==> src/rtl/ped_crossing_ctrl.sv <==
// ped_crossing_ctrl: pedestrian WALK/FLASH sequencer slaved to the vehicle light.
module ped_crossing_ctrl #(
  parameter int WALK_TICKS  = 20,
  parameter int FLASH_TICKS = 10
) (
  input  logic       clk,
  input  logic       rst,
  input  logic       tick,
  input  logic [1:0] light,
  input  logic       ped_btn,
  output logic       walk,
  output logic       dont_walk,
  output logic [5:0] countdown,
  output logic       req_pending,
  output logic       abort
);
  typedef enum logic [2:0] {DARK, IDLE, WAIT, WALK, FLASH} state_t;
  state_t state_q, state_d;
  logic [1:0] light_q;
  logic [5:0] cnt_q, cnt_d, cd_q, cd_d;
  logic req_q, req_d, walk_q, walk_d, dw_q, dw_d, abort_q, abort_d;
  logic red_entry, red_exit;
  always_comb begin
    red_entry = light == 2'b01 && light_q != 2'b01;
    red_exit  = light_q == 2'b01 && light[1];
    state_d = state_q;
    cnt_d = cnt_q;
    req_d = req_q;
    abort_d = 1'b0;
    if (light == 2'b00) begin
      state_d = DARK;
      cnt_d = '0;
      req_d = 1'b0;
    end else begin
      case (state_q)
        DARK: state_d = IDLE;
        IDLE: if (ped_btn) begin
          state_d = red_entry ? WALK : WAIT;
          cnt_d = red_entry ? 6'(WALK_TICKS) : '0;
          req_d = !red_entry;
        end
        WAIT: if (red_entry) begin
          state_d = WALK;
          cnt_d = 6'(WALK_TICKS);
          req_d = 1'b0;
        end
        WALK, FLASH: begin
          req_d = req_q | ped_btn;
          if (red_exit) begin
            state_d = req_d ? WAIT : IDLE;
            cnt_d = '0;
            abort_d = 1'b1;
          end else if (tick) begin
            cnt_d = cnt_q == 6'd0 ? 6'd0 : cnt_q - 6'd1;
            if (cnt_q <= 6'd1) begin
              state_d = state_q == WALK ? FLASH : (req_d ? WAIT : IDLE);
              cnt_d = state_q == WALK ? 6'(FLASH_TICKS) : 6'd0;
            end
          end
        end
        default: state_d = DARK;
      endcase
    end
    // outputs are computed from the next state so they register together with it
    walk_d = state_d == WALK;
    dw_d = (state_d == IDLE || state_d == WAIT) ? 1'b1 :
           state_d == FLASH ? (state_q != FLASH ? 1'b1 : dw_q ^ tick) : 1'b0;
    cd_d = state_d == FLASH ? cnt_d : 6'd0;
  end
  always_ff @(posedge clk) begin
    if (!rst) begin
      state_q <= DARK;
      light_q <= 2'b00;
      cnt_q <= '0;
      cd_q <= '0;
      req_q <= 1'b0;
      walk_q <= 1'b0;
      dw_q <= 1'b0;
      abort_q <= 1'b0;
    end else begin
      state_q <= state_d;
      light_q <= light;
      cnt_q <= cnt_d;
      cd_q <= cd_d;
      req_q <= req_d;
      walk_q <= walk_d;
      dw_q <= dw_d;
      abort_q <= abort_d;
    end
  end
  assign walk = walk_q;
  assign dont_walk = dw_q;
  assign countdown = cd_q;
  assign req_pending = req_q;
  assign abort = abort_q;
endmodule

==> config.mk <==
export PLATFORM = ihp-sg13g2
export DESIGN_NAME = ped_crossing_ctrl
export DESIGN_NICKNAME = d
export VERILOG_FILES = /design/src/rtl/ped_crossing_ctrl.sv
export SDC_FILE = /design/constraint.sdc
export NUM_CORES = 1
export LEC_CHECK = 0
export ABC_CLOCK_PERIOD_IN_PS = 1800
export BUFFER_PORTS_ARGS = -buffer_cell sg13g2_buf_2
export CAP_MARGIN = 20
export CORE_UTILIZATION = 25
export CTS_CLUSTER_DIAMETER = 120
export DETAILED_ROUTE_END_ITERATION = 8
export PLACE_DENSITY = 0.52
export SYNTH_ARGS = -nofsm -noshare
export SYNTH_HDL_FRONTEND = slang
export SYNTH_SLANG_ARGS = --single-unit
==> constraint.sdc <==
create_clock -name clk -period 1.8 [get_ports clk]
set_clock_uncertainty 0.05 [all_clocks]
set_input_delay 0 -clock clk [delete_from_list [all_inputs] [get_ports clk]]
set_output_delay 0 -clock clk [all_outputs]
set_load 0.02 [all_outputs]
==> impl_summary.md, run 1 <==
Setup path
Along the worst path, the maximum fanout reaches 8. The data arrival time of the worst path is 1.47 ns. The worst setup path is of the reg2reg kind. The required time at the endpoint of the critical path is 1.82 ns. The endpoint kind of the worst setup timing path is a register. The worst setup path is launched from a register.

Detailed routing
Across all layers, the routed design uses 950 vias. The antenna violation net count after detailed routing is 0. After detailed routing, the average wire length per cell comes to 20.21 um.

The final routed DRC violation total is 0. The detailed-routing iteration count for the pre-antenna-repair pass is 4. The number of violations reported at the end of detailed-routing iteration 0 is 68. The mean number of vias per cell is 5.429. The overall routed net length is 3536 um.

Final layout
The area taken by flip-flops and latches is 1029 um2. The top cell types in the final layout, fill and taps aside, are sg13g2_dfrbpq_1 (21), sg13g2_tiehi (21), sg13g2_nor2_1 (18). The final standard cell area without fillers is 2466 um2. In the final layout, the share of cells above drive strength 1 is 0.1543.

Counting the fill cells in the layout gives 548. The repair_antennas step left the layout with diodes totalling 0. Compared with the post-synthesis result, the final layout area differs by 21.45%.

Summing all multi-input logic gate instances after layout gives 930.8 um2. The final layout contains 180 nets.

Worst hold path
The path class of the lowest-slack min-delay path is in2reg.

Timing
The final cycle utilization of the critical path is 0.8039. In this run the tightest slew margin relative to its limit is 0.8924. Setup repair after global routing left no endpoint under its margin. The setup TNS is 0 ns. Setup violations remaining at the end of the flow were counted as 0. The number of max-fanout violations in the final report is 0. For the pin with the worst max-slew slack, the measured transition is 0.2699 ns. The max-slew violation count came to 0.

Timing would allow up to 691.1 MHz. Counting I/O delays and the setup requirement, the final critical path takes 1.447 ns. The final number of hold-violating endpoints is 0.

Pwr
In this run the power density over the cells is 385.7 nW/um2. The maximum VDD drop is 1.438 mV. The clock power share is 0.225. Cell internal power was estimated by the tool at 0.7891 mW. The fraction of power spent switching nets is 0.1698. The leakage power of the design is 337.8 nW. The total power consumption of the routed design is 0.9510 mW. The reported net switching power is 0.1615 mW.

Of the total power, registers draw 0.685. Of the total power, combinational logic draws 0.089.

Global routing
For this run the aggregate overflow at the end of global routing stands at 0. The initial antenna violation count is 0. Entering global routing, the biggest net connects 9 pins. The number of global-route vias before repair was 916. In the global route stage, overall resource usage came out at 0.03220. The wire length of the first global-routing pass is 5436 um.

Clock tree
The clock-pin slew on the worst setup and hold paths is 0.04 ns. Buffers inserted during clock tree synthesis total 5. At the later pin of the worst-skew pair, clock insertion delay measures 0.19 ns. Once the clock tree was built, the resizer swapped 0 gates to a different size. In this run the deepest clock path goes through 2 buffers. The CTS tree is done.

The H-tree was split into 2 levels. The tree is rooted in a sg13g2_buf_4. The number of clock sinks is 21.

Placement
The global placement routability congestion is 0.4537. The HPWL after detailed placement is 2760 um. In this run the cell area measured after placement is 2295 um2. The number of input and output port buffers inserted is 15.

Die
The region available for standard cell placement spans 7804 um2. The die area is 15660 um2. The top-level I/O count is 16. The total number of tap cells is 0. The floorplan die height is 125.1 um. For this configuration, the core starts out at a cell density of 0.2602.

The width of the die is 125.1 um. The number of rows in the core area is 23.

Yosys
The netlist uses 25 different library cells. The number of warning messages in the yosys log is 1. Among all flip-flop cells after synthesis, the most frequent one is sg13g2_dfrbpq_1. The share of the Yosys chip area taken by registers is 0.5067. The average footprint of a synthesized cell is 15.99 um2. The cell count after synthesis came out at 127. The post-synthesis instance area is 2030 um2. The number of register bits inferred by synthesis is 21.

Job
The number of max-cap violations is 0.

Outcome
The run finished with clean final reports.
final cells by class:
class                           count  area share
Clock buffer                        5     0.02943
Clock inverter                      3    0.006623
Inverter                            7     0.01619
Multi-Input combinational cell     97      0.3775
Sequential cell                    21      0.4172
Tie cell                           21     0.06181
Timing Repair Buffer               21     0.09124
cells in the mapped netlist (2+ instances only):
| library cell | n | area share |
|---|---|---|
| sg13g2_a21o_1 | 2 | 0.013 |
| sg13g2_a21oi_1 | 11 | 0.049 |
| sg13g2_a221oi_1 | 3 | 0.021 |
| sg13g2_and2_1 | 8 | 0.036 |
| sg13g2_dfrbpq_1 | 21 | 0.51 |
| sg13g2_inv_1 | 6 | 0.016 |
| sg13g2_mux2_2 | 2 | 0.020 |
| sg13g2_nand2_1 | 7 | 0.025 |
| sg13g2_nand2_2 | 2 | 0.011 |
| sg13g2_nand2b_1 | 6 | 0.027 |
| sg13g2_nand3_1 | 3 | 0.013 |
| sg13g2_nand3b_1 | 3 | 0.019 |
| sg13g2_nor2_1 | 18 | 0.064 |
| sg13g2_nor2b_1 | 5 | 0.022 |
| sg13g2_nor3_1 | 5 | 0.022 |
| sg13g2_nor3_2 | 2 | 0.016 |
| sg13g2_o21ai_1 | 15 | 0.067 |
worst paths after layout:
check               from     endpoint  slack [ns]  cells past startpoint
min reg2reg  req_pending  req_pending        0.27                      2
max           state_q[0]    dont_walk        0.35                      6
min                 tick    dont_walk        0.07                      4
max reg2reg   state_q[0]    dont_walk        0.35                      6
cells by family (layout without fill, tap and decap cells):
group | count (synthesis) | count (layout) | share of synthesized area
xor gates and xnor gates | 2 | 2 | 0.01430
and+or+nand+nor | 62 | 62 | 0.2744
AOI/OAI and AO/OA | 31 | 31 | 0.1501
DFF | 21 | 21 | 0.5067
buffers and inverters | 8 | 36 | 0.03128
muxes | 2 | 2 | 0.01966
other | 1 | 21 | 0.003575
flip-flops by register name, indices dropped and copies added, names as in the netlist:
signal       cells
walk             1
cnt_q            6
light_q          2
req_pending      1
countdown        6
dont_walk        1
abort            1
state_q          3
critical path, cell delays in order, from the launching register on:
cell	delay, ns
sg13g2_dfrbpq_1	0.25
sg13g2_nand3b_1	0.21
sg13g2_o21ai_1	0.20
sg13g2_and2_1	0.23
sg13g2_a221oi_1	0.17
sg13g2_xnor2_1	0.13
sg13g2_o21ai_1	0.08
power by group through the flow:
| stage | combinational [mW] | clock (mW) | sequential (mW) |
|---|---|---|---|
| after floorplan | 0.0526 | 0 | 0.662 |
| final | 0.0848 | 0.214 | 0.652 |
| after detailed placement | 0.0782 | 0 | 0.660 |
| after CTS | 0.0849 | 0.223 | 0.651 |
| after global routing | 0.0945 | 0.242 | 0.652 |
| after global placement | 0.0805 | 0 | 0.659 |
per-stage QoR:
stage | instances | setup slack, ns | hold slack, ns | util
2_1_floorplan | 147 | 0.5637 | 0.05696 | -
3_3_place_gp | 162 | 0.4014 | 0.1534 | 0.2941
3_5_place_dp | 162 | 0.3446 | 0.1516 | 0.2941
4_1_cts | 175 | 0.3266 | 0.06211 | 0.3160
5_1_grt | 175 | 0.1923 | 0.07737 | 0.3160
6_report | 175 | 0.3530 | 0.07200 | 0.3160
what timing repair did:
| item | 4_1_cts | 5_1_grt |
|---|---|---|
| endpoints found under the hold margin | 5 | 0 |
| hold buffers | 5 | 0 |
| setup endpoints to repair | 0 | 0 |
| setup buffers | 0 | 0 |
per-layer routing:
layer	vias to the layer above	track usage	routed length, um
Metal1	526	-	-
Metal5	-	0	0
Metal4	0	0	34
Metal3	10	0.05260	1589
Metal2	414	0.07945	1912
Power figures use the tool's default switching activity.
==> run 2, diff against run 1 <==
- ABC_CLOCK_PERIOD_IN_PS: 1800 -> 1400
- clock period: 1.8 -> 1.4 ns (I/O delays scaled with it)
==> run 2 against run 1 <==
Die area is the same; cell area grew 3.4%; sequential share of layout area shrank 1.4 points; sequential power grew 28%; utilization grew 1.1 points; worst hold slack gained 0.0038 ns; first-iteration DRC count shrank 29%.
==> impl_summary.md, run 2 (same netlist as run 1, synthesis figures left out) <==
Outcome
The flow ran to the end, and the final reports show no timing, DRC or antenna violations.

Detailed routing
The detailed-routing iteration count for the pre-antenna-repair pass is 3 (-1). The antenna violation net count after detailed routing was 0 (unchanged). The final routed DRC violation total is 0 (unchanged). The wire length per cell after detailed routing is 19.41 um (-3.9%).

The number of violations reported at the end of detailed-routing iteration 0 is 48 (-29%). The overall routed net length is 3610 um (+2.1%). The via total after detailed routing is 962 (+1.3%).

The mean number of vias per cell is 5.172 (-4.7%).

Global routing
The wire length of the first global-routing pass came to 5968 um (+9.8%). The number of global-route vias before repair was 1012 (+10%). The pin count of the biggest net entering global routing came to 7 (-2). The initial antenna violation count is 0 (unchanged). The total routing usage reported by global routing is 0.03515 (+0.002945). The sum of overflow across all layers after global routing is 0 (unchanged).

Pwr
The clock power share is 0.226 (about the same). The combinational power share was 0.094 (+0.005). The sequential group share of total power was 0.679 (-0.006).

The reported net switching power is 0.2128 mW (+32%). The leakage power of the design is 334.4 nW (-1.0%). The maximum VDD drop is 2.448 mV (+70%). The internal power contribution was 1.018 mW (+29%).

The fraction of power spent switching nets is 0.1729 (+0.003048). The cell area power density came to 482.9 nW/um2 (+25%).

Setup path
The setup slack on the worst flop-to-flop path is 0.12 ns (-0.23 ns). The category of cells accounting for the largest share of critical-path delay is simple AND/OR/NAND/NOR gates. The peak fanout along the critical path is 6 (-2).

The required time at the endpoint of the critical path is 1.42 ns (-0.40 ns). The number of logic stages on the critical path including buffering is 8 (+2). The highest-delay cell along the critical path is sg13g2_dfrbpq_1. The kind of critical path is reg2reg.

The worst setup path is captured at a register. The buffer and inverter count on the worst path was 1 (+1). The largest incremental delay on the critical path came to 0.21 ns (-0.04 ns). The data arrival time of the worst path is 1.29 ns (-0.18 ns). The critical path goes through nor3_2 > and3_1 > mux2_2 > nor3_2 > nand2_2 > inv_2 > o21ai_1 > o21ai_1. The path depth of the worst reg2reg path is 8 (+2). The worst setup path is launched from a register.

Job
The number of max-cap violations is 0 (unchanged).

Timing
The slack of the critical path is 0.1227 ns (-0.2303 ns). The minimum period implied by the final worst setup slack is 1.277 ns (-0.1697 ns). The max-slew violation count is 0 (unchanged).

The worst-case headroom to the max-slew limit is 0.8899 (-0.002514). The number of max-fanout violations in the final report was 0 (unchanged). The final cycle utilization of the critical path is 0.9124 (+0.1085).

The final number of hold-violating endpoints is 0 (unchanged). Setup repair after global routing left no endpoint under its margin. The slew at the pin closest to its max-slew limit is 0.2762 ns (+0.006303 ns). The final setup violation count came to 0 (unchanged). The maximum frequency from static timing analysis is 782.9 MHz (+13%).

The setup TNS is 0 ns (unchanged). The worst hold margin was 0.07580 ns (+0.003800 ns).

Die
The total number of tap cells was 0 (unchanged). The width of the die is 125.1 um (unchanged). The die area came to 15660 um2 (unchanged). The standard cell core area came to 7804 um2 (unchanged). The floorplan die height was 125.1 um (unchanged). The starting density of the core is 0.2602 (unchanged).

The top-level I/O count is 16 (unchanged). The number of rows in the core area is 23 (unchanged).

Final layout
The multi-input gate area in the final layout is 930.8 um2 (unchanged). The final layout net count was 191 (+6.1%). The fraction of final layout cells sized beyond drive strength 1 is 0.1559 (+0.001628). The filler cell count is 539 (-1.6%). The library cells used most frequently in the layout, excluding fill and tap cells, are sg13g2_dfrbpq_1 (21), sg13g2_tiehi (21), sg13g2_nor2_1 (18). The area added between synthesis and finish is 25.56%. The area taken by flip-flops and latches is 1029 um2 (unchanged). The total inserted antenna cells was 0 (unchanged).

Clock tree
The CTS tree is done. The count of buffers added by post-CTS timing repair for setup is 0 (unchanged). CTS placed an instance of sg13g2_buf_4 at the clock tree root. The CTS buffer count is 5 (unchanged). The later-pin clock latency in the skew report was 0.19 ns (about the same).

The number of H-tree branching levels came to 2 (unchanged). The number of buffers on the longest clock path is 2 (unchanged). The number of clock sinks is 21 (unchanged). The clock-pin slew on the worst setup and hold paths is 0.04 ns (about the same).

Placement
The setup slack at placement is 0.1060 ns (-0.2386 ns). The global placement routability congestion came to 0.4529 (-0.18%). The number of input and output port buffers inserted is 15 (unchanged).

The HPWL after detailed placement is 2785 um (+0.92%).

Worst hold path
The hold-critical path depth is 4 (unchanged). The path class of the lowest-slack min-delay path is in2reg.
[run 2: metrics by stage]
step                      cells  utilization  power, mW  instance area (um2)
after global routing        186       0.3267      1.287                 2549
after CTS                   186       0.3262      1.245                 2546
after detailed placement    173       0.3043     0.9546                 2375
after global placement      173       0.3043     0.9566                 2375
after floorplan             147            -     0.9184                 2175
final                       186       0.3267      1.231                 2549
[run 2: final cells by class]
type | count | share of cell area
multi-input cells | 97 | 0.3651
inverters | 7 | 0.01566
tie cells | 21 | 0.05979
flip-flops and latches | 21 | 0.4036
clock inverters | 3 | 0.006406
clock buffers | 5 | 0.02847
repair buffers | 32 | 0.1210
[run 2: final timing paths]
kind / startpoint / endpoint
min reg2reg: req_pending / req_pending
max reg2reg: cnt_q[5] / dont_walk
min: tick / dont_walk
max: cnt_q[5] / dont_walk
[run 2: power by group through the flow]
stage / Clock (mW) / Combinational, mW / Sequential [mW]
floorplan: 0 / 0.0677 / 0.851
global placement: 0 / 0.110 / 0.846
detailed placement: 0 / 0.108 / 0.847
CTS: 0.292 / 0.117 / 0.836
global route: 0.318 / 0.132 / 0.837
finish: 0.278 / 0.116 / 0.836
[run 2: worst reg2reg max path, stage by stage, from the launching register on]
cell	delay [ns]
sg13g2_dfrbpq_1	0.21
sg13g2_nor3_2	0.12
sg13g2_and3_1	0.18
sg13g2_mux2_2	0.19
sg13g2_nor3_2	0.12
sg13g2_nand2_2	0.14
sg13g2_inv_2	0.05
sg13g2_o21ai_1	0.05
sg13g2_o21ai_1	0.04
[run 2: repair_timing]
action | 4_1_cts | 5_1_grt
hold endpoints to repair | 6 | 0
gates resized for setup | 0 | 2
endpoints found under the setup margin | 0 | 6
hold buffers | 5 | 0
[run 2: layer usage]
| layer | GRT usage | vias to the layer above | wire [um] | part of all wire |
|---|---|---|---|---|
| Metal5 | 0 | - | 0 | 0 |
| Metal4 | 0 | 0 | 21 | 0.0058 |
| Metal3 | 0.05852 | 2 | 1610 | 0.45 |
| Metal2 | 0.08524 | 412 | 1977 | 0.55 |
| Metal1 | - | 548 | - | - |
==> run 3, diff against run 2 <==
- CORE_ASPECT_RATIO: not set -> 1.25
- CORE_MARGIN: not set -> 20
==> run 3 against run 2 <==
Critical path depth shrank 1; routed wire length is 5.7% higher; first-iteration DRC count grew 77%; combinational power hardly changed; worst hold slack gained 0.0051 ns; via count grew 5.7%; count of clock-buffer cells in the layout is the same; utilization up 0.84 points; global-route usage fell by 0.15 points; fmax fell by 2.9%; final cell count decreased by 1.1%; power shrank 0.15%; largest power group unchanged.
==> impl_summary.md, run 3 (same netlist as run 1, synthesis figures left out) <==
Outcome
The flow ran to the end, and the final reports show no timing, DRC or antenna violations.

Final layout
The fraction of final layout cells sized beyond drive strength 1 is 0.1576 (+0.001695). The final layout net count is 189 (-1.0%). The end-of-flow core utilization is 0.3351 (+0.008422). In the layout the commonest cells are sg13g2_dfrbpq_1 (21), sg13g2_tiehi (21), sg13g2_nor2_1 (18). The area growth from synthesis to layout is 25.02%. The total inserted antenna cells was 0 (unchanged).

Die
The width of the die was 120.6 um (-3.6%). The die area is 16980 um2 (+8.4%). The starting density of the core came to 0.2680 (+0.007852). The floorplan die height is 140.8 um (+12%). The standard cell core area is 7575 um2 (-2.9%).

The total number of tap cells is 0 (unchanged). The top-level I/O count came to 16 (unchanged). The number of rows in the core area was 25 (+8.7%).

Detailed routing
The overall routed net length was 3815 um (+5.7%). The final routed DRC violation total was 0 (unchanged). The number of violations reported at the end of detailed-routing iteration 0 is 85 (+77%). The mean number of vias per cell is 5.527 (+6.9%). The via total after detailed routing is 1017 (+5.7%). The wire length per cell after detailed routing is 20.73 um (+6.8%). The antenna violation net count after detailed routing is 0 (unchanged). The detailed-routing iteration count for the pre-antenna-repair pass is 4 (+1).

Global routing
The wire length of the first global-routing pass came to 6163 um (+3.3%). The total routing usage reported by global routing is 0.03361 (-0.001541). The number of global-route vias before repair is 1022 (+0.99%). The sum of overflow across all layers after global routing is 0 (unchanged). The pin count of the biggest net entering global routing came to 8 (+1). The initial antenna violation count came to 0 (unchanged).

Clock tree
TritonCTS built the clock tree. The clock-pin slew on the worst setup and hold paths is 0.04 ns (about the same). The number of H-tree branching levels is 2 (unchanged). The CTS buffer count is 5 (unchanged). Clock tree synthesis selected as its root buffer the cell sg13g2_buf_4. The number of clock sinks came to 21 (unchanged). The later-pin clock latency in the skew report is 0.19 ns (about the same).

The number of buffers on the longest clock path was 2 (unchanged).

Job
The number of max-cap violations is 0 (unchanged).

Setup path
The signal on the critical path passes through nand2b_1 > o21ai_1 > and2_1 > buf_1 > and2_1 > o21ai_1 > a21oi_1. The data arrival time of the worst path was 1.33 ns (+0.04 ns). The peak fanout along the critical path is 7 (+1).

The worst setup path is launched from a register. On the critical path the largest part of the delay comes from compound AO/OA/AOI/OAI gates. On the critical path, the stage with the largest delay is an instance of sg13g2_dfrbpq_1. The buffer and inverter count on the worst path is 1 (unchanged).

The largest incremental delay on the critical path came to 0.23 ns (+0.02 ns). The required time at the endpoint of the critical path is 1.41 ns (about the same). STA classifies the critical path endpoint as a register. The worst setup path is of the reg2reg kind.

Timing
The max-slew violation count is 0 (unchanged). Setup repair after global routing left no endpoint under its margin. The worst-case headroom to the max-slew limit is 0.8744 (-0.01548). The final cycle utilization of the critical path is 0.9398 (+0.02744). The setup TNS was 0 ns (unchanged). The number of max-fanout violations in the final report is 0 (unchanged). The minimum period implied by the final worst setup slack came to 1.316 ns (+0.03841 ns). The slew at the pin closest to its max-slew limit is 0.3150 ns (+0.03881 ns).

The final setup violation count was 0 (unchanged). The slack of the critical path came to 0.08427 ns (-0.03841 ns). The final number of hold-violating endpoints is 0 (unchanged). The worst hold margin is 0.08093 ns (+0.005138 ns). The maximum frequency from static timing analysis came to 760.0 MHz (-2.9%).

Placement
The HPWL after detailed placement is 2999 um (+7.7%). The number of input and output port buffers inserted is 15 (unchanged). The setup slack at placement is 0.08595 ns (-0.02005 ns).

The global placement routability congestion is 0.4805 (+6.1%).

Pwr
The maximum VDD drop was 2.417 mV (-1.2%). The leakage power of the design was 321.6 nW (-3.8%). The cell area power density is 484.3 nW/um2 (+0.28%).

Worst hold path
The path class of the lowest-slack min-delay path is in2reg.
[run 3: repair_timing]
action / in CTS / in global routing
setup buffers: 0 / 3
endpoints found under the hold margin: 6 / 0
resized for setup: 0 / 1
hold buffers: 5 / 0
endpoints found under the setup margin: 0 / 2
[run 3: where the power goes]
group / internal (mW) / switching (mW) / total (mW)
Combinational: 0.0512 / 0.0655 / 0.117
Clock: 0.138 / 0.137 / 0.275
Sequential: 0.829 / 0.00863 / 0.838
[run 3: routing by layer]
layer	GRT usage	part of all wire	wire, um
Metal2	0.08275	0.55	2095
Metal3	0.05468	0.43	1623
Metal4	0	0.025	95
Metal5	0	0	0
[run 3: final cells by class]
cell class / instances / area [um2]
Clock inverter: 3 / 16.33
Tie cell: 21 / 152.4
Timing Repair Buffer: 30 / 297.6
Multi-Input combinational cell: 97 / 930.8
Fill cell: 521 / 5037
Sequential cell: 21 / 1029
Clock buffer: 5 / 72.58
Inverter: 7 / 39.92
[run 3: worst paths after layout]
path                    start      endpoint  slack [ns]  cells past startpoint
hold / removal        ped_btn   req_pending        0.08                      4
hold reg to reg   req_pending   req_pending        0.27                      2
setup / recovery   state_q[1]  countdown[3]        0.08                      7
setup reg to reg   state_q[1]  countdown[3]        0.08                      7
[run 3: worst reg2reg max path: cells and delay by family, from the launching register on]
kind / cells / stage delay [ns]
compound gates: 3 / 0.39
simple gates: 3 / 0.38
flops: 1 / 0.23
buf+inv: 1 / 0.13
[run 3: per-stage QoR]
stage | total power, mW | cells | cell area, um2
4_1_cts | 1.235 | 181 | 2509
5_1_grt | 1.278 | 184 | 2538
2_1_floorplan | 0.9184 | 147 | 2175
6_report | 1.229 | 184 | 2538
3_5_place_dp | 0.9527 | 168 | 2339
3_3_place_gp | 0.9512 | 168 | 2339
